## src/rtl/uart_mem_dump_tx_if.sv

```systemverilog
// Command/status handshake and instruction-memory read port of the memory dump transmitter.
interface uart_mem_dump_tx_if #(
    parameter int AW = 10
);
    logic          start;
    logic [AW-1:0] start_addr;
    logic [AW:0]   word_count;
    logic          busy;
    logic          done;
    logic [AW-1:0] mem_addr;
    logic [31:0]   mem_rd_data;

    // Requester side: issues dumps and serves memory reads.
    modport master (
        output start, start_addr, word_count, mem_rd_data,
        input  busy, done, mem_addr
    );

    // Dump engine side.
    modport slave (
        input  start, start_addr, word_count, mem_rd_data,
        output busy, done, mem_addr
    );
endinterface

```

## src/rtl/uart_mem_dump_tx.sv

```systemverilog
// Streams a range of 32-bit memory words out of a UART transmitter,
// four little-endian byte frames per word.
module uart_mem_dump_tx #(
    parameter int DBITS   = 8,
    parameter int SB_TICK = 16,
    parameter int AW      = 10
) (
    input  logic              clk_100MHz,
    input  logic              rst,
    input  logic              sample_tick,
    output logic              tx,
    uart_mem_dump_tx_if.slave bus
);

    localparam int TMAX = (SB_TICK > 16) ? SB_TICK : 16;
    localparam int TW   = $clog2(TMAX);
    localparam int NW   = (DBITS > 1) ? $clog2(DBITS) : 1;

    localparam logic [TW-1:0] S_LAST  = TW'(15);
    localparam logic [TW-1:0] ST_LAST = TW'(SB_TICK - 1);
    localparam logic [NW-1:0] N_LAST  = NW'(DBITS - 1);

    typedef enum logic [2:0] {
        IDLE,
        FETCH,
        LATCH,
        START,
        DATA,
        STOP,
        NEXT
    } state_t;

    state_t           state_q, state_d;
    logic [TW-1:0]    s_q, s_d;
    logic [NW-1:0]    n_q, n_d;
    logic [1:0]       idx_q, idx_d;
    logic [AW:0]      rem_q, rem_d;
    logic [AW-1:0]    addr_q, addr_d;
    logic [31:0]      word_q, word_d;
    logic [DBITS-1:0] sh_q, sh_d;
    logic             tx_q, tx_d;
    logic             busy_q;
    logic             done_q, done_d;

    assign tx           = tx_q;
    assign bus.busy     = busy_q;
    assign bus.done     = done_q;
    assign bus.mem_addr = addr_q;

    // State and datapath registers; tx/busy/done are registered from next-state values.
    always_ff @(posedge clk_100MHz) begin
        if (rst) begin
            state_q <= IDLE;
            s_q     <= '0;
            n_q     <= '0;
            idx_q   <= '0;
            rem_q   <= '0;
            addr_q  <= '0;
            word_q  <= '0;
            sh_q    <= '0;
            tx_q    <= 1'b1;
            busy_q  <= 1'b0;
            done_q  <= 1'b0;
        end else begin
            state_q <= state_d;
            s_q     <= s_d;
            n_q     <= n_d;
            idx_q   <= idx_d;
            rem_q   <= rem_d;
            addr_q  <= addr_d;
            word_q  <= word_d;
            sh_q    <= sh_d;
            tx_q    <= tx_d;
            busy_q  <= (state_d != IDLE);
            done_q  <= done_d;
        end
    end

    // Next-state, counters and line level for the dump sequencer.
    always_comb begin
        state_d = state_q;
        s_d     = s_q;
        n_d     = n_q;
        idx_d   = idx_q;
        rem_d   = rem_q;
        addr_d  = addr_q;
        word_d  = word_q;
        sh_d    = sh_q;
        done_d  = 1'b0;
        tx_d    = 1'b1;

        unique case (state_q)
            IDLE: begin
                if (bus.start) begin
                    if (bus.word_count != '0) begin
                        state_d = FETCH;
                        addr_d  = bus.start_addr;
                        rem_d   = bus.word_count;
                    end else begin
                        done_d = 1'b1;
                    end
                end
            end
            FETCH: begin
                state_d = LATCH;
            end
            LATCH: begin
                word_d  = bus.mem_rd_data;
                idx_d   = '0;
                s_d     = '0;
                state_d = START;
            end
            START: begin
                if (sample_tick) begin
                    if (s_q == S_LAST) begin
                        s_d     = '0;
                        n_d     = '0;
                        sh_d    = DBITS'(word_q >> {idx_q, 3'b000});
                        state_d = DATA;
                    end else begin
                        s_d = s_q + TW'(1);
                    end
                end
            end
            DATA: begin
                if (sample_tick) begin
                    if (s_q == S_LAST) begin
                        s_d  = '0;
                        sh_d = sh_q >> 1;
                        if (n_q == N_LAST) begin
                            state_d = STOP;
                        end else begin
                            n_d = n_q + NW'(1);
                        end
                    end else begin
                        s_d = s_q + TW'(1);
                    end
                end
            end
            STOP: begin
                if (sample_tick) begin
                    if (s_q == ST_LAST) begin
                        s_d     = '0;
                        state_d = NEXT;
                    end else begin
                        s_d = s_q + TW'(1);
                    end
                end
            end
            NEXT: begin
                if (idx_q != 2'd3) begin
                    idx_d   = idx_q + 2'd1;
                    state_d = START;
                end else if (rem_q > (AW+1)'(1)) begin
                    rem_d   = rem_q - (AW+1)'(1);
                    addr_d  = addr_q + AW'(1);
                    state_d = FETCH;
                end else begin
                    done_d  = 1'b1;
                    state_d = IDLE;
                end
            end
            default: begin
                state_d = IDLE;
            end
        endcase

        // Line level follows the state being entered so tx stays a clean register output.
        if (state_d == START) begin
            tx_d = 1'b0;
        end else if (state_d == DATA) begin
            tx_d = sh_d[0];
        end
    end

endmodule

```

## src/flat_wrapper.sv

```systemverilog
// flat-port wrapper written by rule: the top's interface ports become plain ports
module uart_mem_dump_tx_flat 
#(
    parameter int DBITS   = 8,
    parameter int SB_TICK = 16,
    parameter int AW      = 10
)
  (clk_100MHz, rst, sample_tick, tx, bus_start, bus_start_addr, bus_word_count, bus_mem_rd_data, bus_busy, bus_done, bus_mem_addr);
  uart_mem_dump_tx_if #(.AW(AW)) bus_i ();
  input  logic clk_100MHz;
  input  logic rst;
  input  logic sample_tick;
  output logic tx;
  input wire logic [$bits(bus_i.start)-1:0] bus_start;
  input wire logic [$bits(bus_i.start_addr)-1:0] bus_start_addr;
  input wire logic [$bits(bus_i.word_count)-1:0] bus_word_count;
  input wire logic [$bits(bus_i.mem_rd_data)-1:0] bus_mem_rd_data;
  output wire logic [$bits(bus_i.busy)-1:0] bus_busy;
  output wire logic [$bits(bus_i.done)-1:0] bus_done;
  output wire logic [$bits(bus_i.mem_addr)-1:0] bus_mem_addr;
  assign bus_i.start = bus_start;
  assign bus_i.start_addr = bus_start_addr;
  assign bus_i.word_count = bus_word_count;
  assign bus_i.mem_rd_data = bus_mem_rd_data;
  assign bus_busy = bus_i.busy;
  assign bus_done = bus_i.done;
  assign bus_mem_addr = bus_i.mem_addr;
  uart_mem_dump_tx #(.DBITS(DBITS), .SB_TICK(SB_TICK), .AW(AW)) u_core (.clk_100MHz(clk_100MHz), .rst(rst), .sample_tick(sample_tick), .tx(tx), .bus(bus_i));
endmodule
```

## config.mk

```make
export PLATFORM = asap7
export DESIGN_NAME = uart_mem_dump_tx_flat
export DESIGN_NICKNAME = d
export VERILOG_FILES = /design/src/rtl/uart_mem_dump_tx_if.sv /design/src/rtl/uart_mem_dump_tx.sv /design/src/flat_wrapper.sv
export SDC_FILE = /design/constraint.sdc
export NUM_CORES = 1
export LEC_CHECK = 0
export ABC_AREA = 0
export BUFFER_PORTS_ARGS = -buffer_cell BUFx4_ASAP7_75t_R
export CORE_MARGIN = 1
export CORE_UTILIZATION = 40
export CORNER = BC
export DETAILED_ROUTE_END_ITERATION = 16
export HOLD_SLACK_MARGIN = 5.0
export PLACE_DENSITY_LB_ADDON = 0.15
export SYNTH_ARGS = -nofsm -noshare
export SYNTH_HDL_FRONTEND = slang
export SYNTH_SLANG_ARGS = --single-unit
```

## constraint.sdc

```tcl
# times in ps, capacitances in fF
create_clock -name clk_100MHz -period 290 [get_ports clk_100MHz]
set_clock_uncertainty 20 [all_clocks]
set_input_delay 43.5 -clock clk_100MHz [delete_from_list [all_inputs] [get_ports clk_100MHz]]
set_output_delay 43.5 -clock clk_100MHz [all_outputs]
set_load 2 [all_outputs]
```

[Word-level counts from Yosys, hierarchy flattened]
Index checks and enable logic that the tools add are counted.
Word-level totals
  word-level logic and storage cells: 99
  register bits after elaboration: 76
  input port bits: 57
  output and inout port bits: 13
Cells by class
  shift-type cells: 1
  $lt $le $gt $ge: 1
  equality and inequality tests: 22
  add/subtract/negate cells: 5
  reductions and logical operators: 13
  muxes and demuxes: 45
Operator list (number)
  2-to-1 mux 3 bit: 15
  2-to-1 mux 11 bit: 4
  2-to-1 mux 10 bit: 4
  2-to-1 mux 8 bit: 4
  right shift 32 x 5 -> 8 bit: 1
  case mux 11 bit (2 select lines): 1
  case mux 3 bit (7 select lines): 1
  case mux 10 bit (2 select lines): 1
  case mux 8 bit (2 select lines): 1
  equality test 3 bit (second input constant): 5
  inequality test 2 x 1 -> 1 bit (second input constant): 6
  inequality test 2 bit (second input constant): 6
  > comparator 11 x 1 -> 1 bit (second input constant): 1
  nonzero test 11 bit: 1
  subtractor 11 x 1 -> 11 bit (second input constant): 1
  adder 10 x 1 -> 10 bit (second input constant): 1
  AND reduction 5 bit: 2
  equality test 3 x 2 -> 1 bit (second input constant): 3
  2-to-1 mux 4 bit: 2
  case mux 4 bit (2 select lines): 1
  nonzero test 2 bit: 4
  2-to-1 mux 1 bit: 7
  case mux 3 bit (2 select lines): 1
  AND reduction 6 bit: 1
  other kinds (12): 13

[Longest topological paths before layout]
Gate-level depths: netlist (run 1).
  depth in word-level cells: 8
  gate-level depth with buffers: 8
  gate-level depth less buffers: 6

[Least setup slack after synthesis (run 1)]
Ideal clock, no wire load.
  kind: reg-to-reg
  start: register u_core.addr_q[1] (netlist: u_core.bus.mem_addr[1])
  end: register u_core.addr_q[9] (netlist: u_core.bus.mem_addr[9])
  arrival: 185.7 ps
  setup time: 14.0 ps
  data required time: 256.0 ps
  period minus slack after synthesis: 219.7 ps
  stages on the path, launching flop included: 7
  setup slack: 70.3 ps
  buffers on the path: 0
  cell sequence: DFFHQNx1 -> OR3x2 -> OR5x1 -> OR2x2 -> OR4x1 -> AO21x1 -> AOI21x1
On the way
  word-level cells in the longest chain between the ends: 4
Ends and longest elaborated chain
  from (decl): line uart_mem_dump_tx.sv:38  | logic [AW-1:0] addr_q, addr_d;
  from (signal assigned): line uart_mem_dump_tx.sv:70  | addr_q <= addr_d;
  adder 10 x 1 -> 10 bit: line uart_mem_dump_tx.sv:156  | addr_d = addr_q + AW'(1);
  2-to-1 mux 10 bit: line uart_mem_dump_tx.sv:154  | end else if (rem_q > (AW+1)'(1)) begin
  2-to-1 mux 10 bit: line uart_mem_dump_tx.sv:151  | if (idx_q != 2'd3) begin
  case mux 10 bit (2 select lines): line uart_mem_dump_tx.sv:92  | unique case (state_q)
No other way between the ends. The select of a mux whose other input is x is not followed.
A chain may end at the register's enable or synchronous reset.

[Worst setup path after layout (run 1)]
  start: register u_core.state_q[1]
  end: register u_core.rem_q[7]
On the way
  word-level cells in the longest chain between the ends: 3
  elaborated cells between the ends (all ways): 9
  classes of those cells: eq/ne: 5; mux: 1; reduce/logical: 3
Ends and longest elaborated chain
  from (decl): line uart_mem_dump_tx.sv:33  | state_t state_q, state_d;
  from (signal assigned): line uart_mem_dump_tx.sv:65  | state_q <= state_d;
  equality test 3 bit / logical NOT 3 bit (equally long branches): line uart_mem_dump_tx.sv:92
  inequality test 2 bit (no line) (tied with other cells)
  AND reduction 5 bit (no line)
  to (signal assigned): line uart_mem_dump_tx.sv:69  | rem_q <= rem_d;
  to (decl): line uart_mem_dump_tx.sv:37  | logic [AW:0] rem_q, rem_d;
Several ways; a longest one is shown, not always the timed one.

==> results.md, run 1 <==
* Top FF cell, synth: DFFHQNx1
* Iteration-0 DRC Markers at 137
* PD cells at 13900 nW/um2
* Drt first pass iters at 4
* Mean Syn Cell Area at 0.127 um2
* Vias in the first global route at 4356
* Ant. Diodes at 0
* Worst Hold Class: in2reg
* Final Slew Violations at 0
* Wirelength per Cell at 1.86 um
* Clock slew at reported path FFs at 19 ps
* DIE WIDTH at 14.3 um
* Pre-CTS WS at 32.9 ps
* Sequential-to-total area share from yosys stat at 0.366
* TritonCTS clock tree: done
* Post-synthesis xor/xnor area fraction at 0.00819
* Detailed Place HPWL at 841 um
* Syn. warnings at 1
* Final std cells w/o fill at 657
* Port bufs at 69
* Routed Antenna Nets at 0
* Row count at 45
* Slew headroom at 0.655
* Post-synthesis cell count at 476
* Area Growth Syn to Fin at 18.9%
* Main combinational cell family by area after synthesis: compound AO/OA/AOI/OAI gates
* Drt total wl at 1220 um
* Ports at 70
* Synthesized area at 60.5 um2
* Unrepaired setup endpoints after global routing: false
* Hold Violations, Final at 0
* Tot Pwr at 0.00100 W
* Status: complete, no violations
* Synth async-reset ratio at 0
* Commonest non-fill, non-tap cells in the layout: BUFx4 (78), DFFHQNx1 (76), NAND2x1 (62), OA211x2 (59), INVx1 (51)
* Placed insts at 606
* Switching share of power at 0.274
* Startpoint types: register
* Resized Gates After CTS at 0
* Simple-Gate Fraction of Synth Area at 0.246
* Commonest non-fill, non-tap cell in the layout: BUFx4
* Psw at 0.000274 W
* GRT overflow at 0
* DR vias/cell at 6.88
* TritonCTS Sinks at 76
* Clock network fraction of design power at 0.306
* Clk buf depth at 2
* Worst-margin pin slew at 110 ps
* Fin nets at 619
* Fmax at 3.64 GHz
* Leakage at 44.4 nW
* Final Setup Violations at 0
* Largest net degree at the start of global routing at 55
* Register share of total power at 0.472
* PnR worst setup slack at 15.0 ps
* H-tree depth at 3
* Die area at 204 um2
* M3 Wirelength at 557 um
* First-pass GRT wire length at 2020 um
* Drt drc at 0
* Setup_tns at 0 ps
* Net Count, Synth at 533
* Routed vias at 4517
* Crit end category: register
* Starting Density at 0.406
* Post-synthesis compound-gate area fraction at 0.283
* Hold Path Stages at 4
* P_int at 0.000728 W
* CP required at 312 ps
* Post-synthesis cell type count at 44
* WS Path Type: reg2reg
* Worst Path Arrival at 297 ps
* Share of cells above drive strength 1 at 0.411
* Crit share post-route at 0.948
* Skew-Pair Late Insertion Delay at 49 ps
* Maximum VDD drop at 3.35 mV
* Die H at 14.3 um
* Max Used Layer: M5
* DRT M2 WL at 515 um
* Final min period at 275 ps
* Gr usage total at 0.0754
* Adder-Cell Fraction of Synth Area at 0
* CTS Buf Count at 9
* GPL Wtd Cong at 0.530
* Placeable Area at 149 um2
* Root buffer cell: BUFx4
* Post-layout util at 0.483
* Reg2reg path depth at 6
* Count of state elements after synthesis at 76
* Max cap viols at 0
* Combinational Power Share at 0.222
* Filler instances at 792
* M4 routed WL at 87 um
* Max FO, Critical Path at 25
power by group through the flow:
stage / clock network, W / registers (W) / logic (W)
global route: 0.000323 / 0.000475 / 0.000233
detailed placement: 0 / 0.000488 / 0.000211
global placement: 0 / 0.000488 / 0.000210
CTS: 0.000312 / 0.000474 / 0.000222
floorplan: 0 / 0.000481 / 0.000175
finish: 0.000307 / 0.000473 / 0.000222
what timing repair did:
item	CTS	global route
hold endpoints to repair	40	0
hold buffers	35	0
setup buffers	0	0
endpoints found under the setup margin	0	0
registers in the layout (all words and copies together), names as in the netlist:
| register | flops |
|---|---|
| u_core.word_q | 32 |
| u_core.rem_q | 11 |
| u_core.bus.mem_addr | 10 |
| u_core.sh_q | 8 |
| u_core.s_q | 4 |
| u_core.n_q | 3 |
| u_core.state_q | 3 |
| u_core.idx_q | 2 |
| u_core.bus.busy | 1 |
| u_core.bus.done | 1 |
| u_core.tx | 1 |
cell type report:
cell class | instances | area (um2) | share of cell area
sequential | 76 | 22.2 | 0.308
clock buffer | 14 | 1.85 | 0.0257
tap | 90 | 2.62 | 0.0365
inverter | 52 | 2.29 | 0.0318
clock inverter | 2 | 0.146 | 0.00203
multi-input combinational | 311 | 32.5 | 0.452
timing repair buffer | 112 | 10.4 | 0.144
synthesized netlist by cell type (2+ instances only):
master / instances / area, um2
OA21x2: 11 / 1.12
OR5x1: 3 / 0.350
AND2x2: 10 / 0.875
NOR2x1: 29 / 2.54
OR3x4: 2 / 0.262
AO21x1: 31 / 2.71
AO22x1: 4 / 0.525
AOI211x1: 3 / 0.525
BUFx6f: 7 / 1.02
BUFx3: 8 / 0.700
AO221x2: 2 / 0.321
AND4x1: 7 / 0.714
NAND2x1: 62 / 5.42
OR4x1: 6 / 0.612
DFFHQNx1: 76 / 22.2
AND5x1: 4 / 0.467
AO32x1: 11 / 1.28
AOI21x1: 4 / 0.467
OR2x2: 7 / 0.612
OR3x1: 9 / 0.787
BUFx2: 20 / 1.46
OA211x2: 59 / 6.88
OR3x2: 2 / 0.204
AOI221x1: 3 / 0.612
INVx1: 51 / 2.23
OAI21x1: 14 / 1.63
AND3x1: 12 / 1.05
NAND3x1: 3 / 0.481
worst max-delay path: stages (launching register included):
cell      delay (ps)
DFFHQNx1          65
OR3x4             54
OA22x2            51
NAND2x2           27
AOI211x1          12
AOI211x1          13
BUFx2             16
kinds of logic (layout without fill, tap and decap cells):
logic type / after synthesis / count (layout)
AOI/OAI and AO/OA: 148 / 148
DFF: 76 / 76
xor gates and xnor gates: 3 / 3
buffers and inverters: 89 / 180
and+or+nand+nor: 160 / 160
stage by stage:
stage          instance area [um2]  hold slack, ps
5_1_grt                       71.9            5.93
2_1_floorplan                 60.5            20.1
6_report                      71.9            7.46
3_3_place_gp                  67.4            23.6
3_5_place_dp                  67.4            23.8
4_1_cts                       71.9            6.02
per-layer routing:
metal  track usage  vias up
M5          0.0291        0
M4          0.0287       57
M1               -     1847
M3           0.135      204
M7               0        -
M2           0.178     2409
M6               0        0
worst paths after layout:
path | endpoint | startpoint | slack [ps]
max | u_core.rem_q[7] | u_core.state_q[1] | 15
max reg2reg | u_core.rem_q[7] | u_core.state_q[1] | 15
min | u_core.bus.mem_addr[4] | bus_start_addr[4] | 7
min reg2reg | u_core.n_q[0] | u_core.n_q[0] | 24
Note: power is estimated with default switching activity, not from simulation.
==> run 2: changes to the inputs <==
- clock period: 290 -> 240 ps (I/O delays scaled with it)
==> run 2 against run 1 <==
  * Combinational power is 40% higher
  * Sequential cell count stayed put
  * Cell area up 7.8%
  * Highest routed layer unchanged
==> results.md, run 2 (synthesized netlist as in run 1, its figures left out) <==
* Status: complete, no violations
* RR Startpoint: u_core.state_q[1]
* Fmax at 4.39 GHz
* Vias in the first global route at 4768
* Fin nets at 692
* Iteration-0 DRC Markers at 137
* Worst Hold Class: in2reg
* GRT overflow at 0
* TritonCTS Sinks at 76
* DIE WIDTH at 14.3 um
* Commonest non-fill, non-tap cell in the layout: BUFx2
* Root buffer cell: BUFx4
* DR vias/cell at 6.65
* Slew headroom at 0.792
* Max FO, Critical Path at 10
* Cell chain of the critical path: AND4x1 > OA31x2 > OA22x2 > BUFx3 > AO21x1 > AOI21x1 > BUFx2
* Placeable Area at 149 um2
* Multi-input gate area at 32.5 um2
* Worst setup startpoint: u_core.state_q[1]
* R2r setup slk at 12 ps
* Die area at 204 um2
* CTS Buf Count at 9
* Leakage at 49.0 nW
* Unrepaired setup endpoints after global routing: false
* Drt drc at 0
* First-pass GRT wire length at 2170 um
* CP max-delay cell: DFFHQNx1
* Area Growth Syn to Fin at 28.1%
* Setup bufs post-CTS at 0
* Drt total wl at 1310 um
* Critical Path Max Stage Delay at 53 ps
* Clock slew at reported path FFs at 19 ps
* Clk buf depth at 2
* Die H at 14.3 um
* Startpoint types: register
* GPL Wtd Cong at 0.546
* Ports at 70
* Routed vias at 4858
* Wirelength per Cell at 1.80 um
* Pre-CTS WS at 12.2 ps
* Final min period at 228 ps
* Port bufs at 69
* Share of cells above drive strength 1 at 0.478
* Crit share post-route at 0.950
* Commonest non-fill, non-tap cells in the layout: BUFx2 (88), BUFx4 (78), DFFHQNx1 (76), NAND2x1 (62), OA211x2 (59)
* Gr usage total at 0.0805
* WS Path Type: reg2reg
* Skew-Pair Late Insertion Delay at 49 ps
* Ant. Diodes at 0
* Routed Antenna Nets at 0
* Drt first pass iters at 3
* Max cap viols at 0
* Biggest register: u_core.word_q
* Detailed Place HPWL at 908 um
* Largest register FFs at 32
* PnR worst setup slack at 12.1 ps
* H-tree depth at 3
* CP required at 261 ps
* Largest net degree at the start of global routing at 35
* Post-CTS Hold Fix Bufs at 86
* Hold Violations, Final at 0
* Starting Density at 0.406
* Filler instances at 824
* Worst-margin pin slew at 66.6 ps
* Final Setup Violations at 0
* Row count at 45
* Hold_sp: bus_start_addr[7]
* Storage element area at 22.2 um2
* TritonCTS clock tree: done
* Final Slew Violations at 0
* Crit end category: register
* Resized Gates After CTS at 0
* Worst Path Arrival at 249 ps
* PD cells at 15900 nW/um2
* Setup_tns at 0 ps
* Maximum VDD drop at 4.59 mV
==> run 2: cell count changes in the layout (fill, tap and decap cells not counted) <==
cell,before,now
INVx5,0,2
BUFx12,1,0
BUFx6f,1,2
BUFx2,37,88
BUFx3,7,27
==> run 2: critical path, delay by kind of cell, from the launching register on <==
| kind | cells | cell delay (ps) |
|---|---|---|
| compound gates | 4 | 83 |
| flops | 1 | 53 |
| buf+inv | 2 | 38 |
| simple gates | 1 | 23 |
==> run 2: report_power, final <==
| group | switching (W) | leakage, nW | internal, W |
|---|---|---|---|
| Combinational | 0.000137 | 35.1 | 0.000173 |
| Clock | 0.000188 | 1.53 | 0.000171 |
| Sequential | 0.0000313 | 12.4 | 0.000534 |
==> run 2: layer usage <==
metal  routed length, um  global-route usage
M2                   557               0.183
M3                   618               0.153
M4                    73              0.0212
M5                    64              0.0373
M6                     0                   0
M7                     0                   0
==> run 2: area by class of cell <==
class	instances	area share
Clock buffer	12	0.0199
Multi-Input combinational cell	311	0.419
Inverter	52	0.0295
Sequential cell	76	0.286
Tap cell	90	0.0339
Timing Repair Buffer	185	0.207
Clock inverter	4	0.00451
==> run 2: worst paths after layout <==
path | cells past startpoint | end
setup / recovery | 7 | u_core.bus.mem_addr[4]
hold / removal | 3 | u_core.bus.mem_addr[7]
setup reg to reg | 7 | u_core.bus.mem_addr[4]
hold reg to reg | 1 | u_core.n_q[0]
==> run 2: per-stage QoR <==
step	std cells	utilization	hold WS, ps	instance area [um2]	total power, W
floorplan	476	-	12.6	60.5	0.000793
global placement	627	0.465	23.3	69.3	0.000861
detailed placement	627	0.465	23.5	69.3	0.000862
CTS	729	0.520	5.39	77.4	0.00124
global route	730	0.520	5.02	77.5	0.00127
finish	730	0.520	7.10	77.5	0.00123
==> run 3: changes to the inputs <==
- ABC_AREA: 0 -> 1
- HOLD_SLACK_MARGIN: 5.0 -> default
==> run 3 against run 2 <==
  * Global-route usage shrank 0.49 points
  * Worst setup slack got worse by 2.3 ps
  * Via count fell by 4.1%
==> results.md, run 3 <==
* Crit end category: register
* Vias in the first global route at 4581
* Max cap viols at 0
* Post-synthesis cell count at 503
* Root buffer cell: BUFx4
* Synth top area cells: DFFHQNx1 (36%), OA21x2 (8.9%), AO21x1 (8.0%)
* Most numerous cell in the Yosys netlist: DFFHQNx1
* Port bufs at 69
* Synthesized area at 62.1 um2
* Worst Hold Class: in2reg
* Leakage at 49.4 nW
* Register share of total power at 0.452
* Iteration-0 DRC Markers at 87
* Synth top area share at 0.357
* Setup_tns at 0 ps
* PD cells at 17500 nW/um2
* Count of state elements after synthesis at 76
* Placed cell area at 71.4 um2
* Slew headroom at 0.789
* Top FF cell, synth: DFFHQNx1
* Hold Violations, Final at 0
* Detailed Place HPWL at 907 um
* Final min period at 230 ps
* Ant. Diodes at 0
* CP required at 255 ps
* WS Path Type: reg2reg
* Largest register FFs at 32
* Syn. warnings at 1
* First-pass GRT wire length at 2060 um
* Clock slew at reported path FFs at 17 ps
* Wirelength per Cell at 1.69 um
* Final Slew Violations at 0
* Starting Density at 0.411
* CTS Buf Count at 9
* Routed vias at 4658
* Synth async-reset ratio at 0
* Drt first pass iters at 4
* Fmax at 4.34 GHz
* Switching share of power at 0.317
* DR vias/cell at 6.35
* Status: complete, no violations
* Die area at 209 um2
* Area Growth Syn to Fin at 24.8%
* Final Setup Violations at 0
* Resized Gates After CTS at 0
* Crit share post-route at 0.959
* Clock network fraction of design power at 0.223
* Maximum VDD drop at 3.63 mV
* P_int at 0.000924 W
* TritonCTS clock tree: done
* Die H at 14.5 um
* Fin nets at 697
* Clk buf depth at 2
* Placeable Area at 151 um2
* Commonest non-fill, non-tap cell in the layout: BUFx4
* Net Count, Synth at 560
* Largest net degree at the start of global routing at 34
* WHS at 2.97 ps
* Post-synthesis cell type count at 31
* Sequential-to-total area share from yosys stat at 0.357
* DIE WIDTH at 14.5 um
* Drt drc at 0
* Row count at 45
* Unrepaired setup endpoints after global routing: false
* GPL Wtd Cong at 0.535
* Synth top cells by count: DFFHQNx1 (76), AO21x1 (57), OA21x2 (54)
* Ports at 70
* Fin area at 77.5 um2
* Psw at 0.000429 W
* TritonCTS Sinks at 76
* Combinational Power Share at 0.325
* Share of cells above drive strength 1 at 0.446
* Startpoint types: register
* Routed Antenna Nets at 0
* Mean Syn Cell Area at 0.123 um2
* Biggest register: u_core.word_q
* H-tree depth at 3
* Setup bufs post-CTS at 0
* Gr usage total at 0.0756
* GRT overflow at 0
* Synth area leader: DFFHQNx1
* Skew-Pair Late Insertion Delay at 48 ps
* Max FO, Critical Path at 13
* Worst-margin pin slew at 67.5 ps
* Commonest non-fill, non-tap cells in the layout: BUFx4 (78), DFFHQNx1 (76), BUFx2 (63), AO21x1 (57), OA21x2 (54)
* Drt total wl at 1240 um
* Worst Path Arrival at 245 ps
run 3: cell count changes after synthesis, moves of 8 or more:
cell,before,now
AND2x2,10,22
AO21x1,31,57
AO32x1,11,2
AOI21x1,4,29
NAND2x1,62,43
NOR2x1,29,40
OA211x2,59,19
OA21x2,11,54
OAI21x1,14,26
OR3x1,9,1
run 3: stage by stage:
stage / setup WS, ps / power [W] / std cells / util
finish: 9.76 / 0.00135 / 734 / 0.514
global route: 1.34 / 0.00140 / 734 / 0.514
CTS: 11.8 / 0.00136 / 727 / 0.510
detailed placement: 13.9 / 0.00105 / 656 / 0.473
global placement: 16.1 / 0.00105 / 656 / 0.473
floorplan: 16.7 / 0.000965 / 503 / -
run 3: power by group through the flow:
stage	combinational, W	sequential, W	clock (W)
after floorplan	0.000338	0.000627	0
after global placement	0.000416	0.000629	0
after detailed placement	0.000418	0.000629	0
after CTS	0.000439	0.000612	0.000309
after global routing	0.000462	0.000615	0.000321
final	0.000441	0.000611	0.000302
run 3: final timing paths:
kind                                         from               end  slack [ps]  depth (start not counted)
worst max-delay path            u_core.state_q[1]  u_core.rem_q[10]          10                         10
worst min register to register   u_core.word_q[8]  u_core.word_q[8]          16                          1
worst min-delay path                  sample_tick     u_core.s_q[0]           3                          3
worst max register to register  u_core.state_q[1]  u_core.rem_q[10]          10                         10
run 3: critical path: stages, from the launching register on:
cell	delay, ps
DFFHQNx1	45
BUFx3	21
NAND2x2	13
NOR2x1	10
NAND2x1	13
AOI21x1	13
OAI21x1	15
INVx2	11
BUFx6f	19
AO21x1	21
AOI21x1	9
run 3: final cells by class:
| cell class | count | area (um2) |
|---|---|---|
| clock buffer | 12 | 1.27 |
| timing repair buffer | 154 | 13.7 |
| sequential | 76 | 22.2 |
| multi-input combinational | 341 | 34.8 |
| inverter | 58 | 2.67 |
| tap | 90 | 2.62 |
| fill | 805 | 73.4 |
| clock inverter | 3 | 0.248 |
run 3: timing repair:
action                                  CTS  global route
endpoints found under the setup margin    0             0
hold buffers                             56             7
hold endpoints to repair                 42             7
run 3: metal layers:
layer  global-route usage  wire length [um]  up-vias
M1                      -                 -     1954
M2                  0.182               570     2459
M3                  0.133               530      194
M4                 0.0234                83       51
M5                 0.0334                58        0
M6                      0                 0        0
M7                      0                 0        -
run 3: logic make-up after synthesis:
family / Yosys count / synth area share
AOI/OAI and AO/OA: 192 / 0.324
xor gates and xnor gates: 6 / 0.0155
buffers and inverters: 86 / 0.0824
DFF: 76 / 0.357
and+or+nand+nor: 143 / 0.221
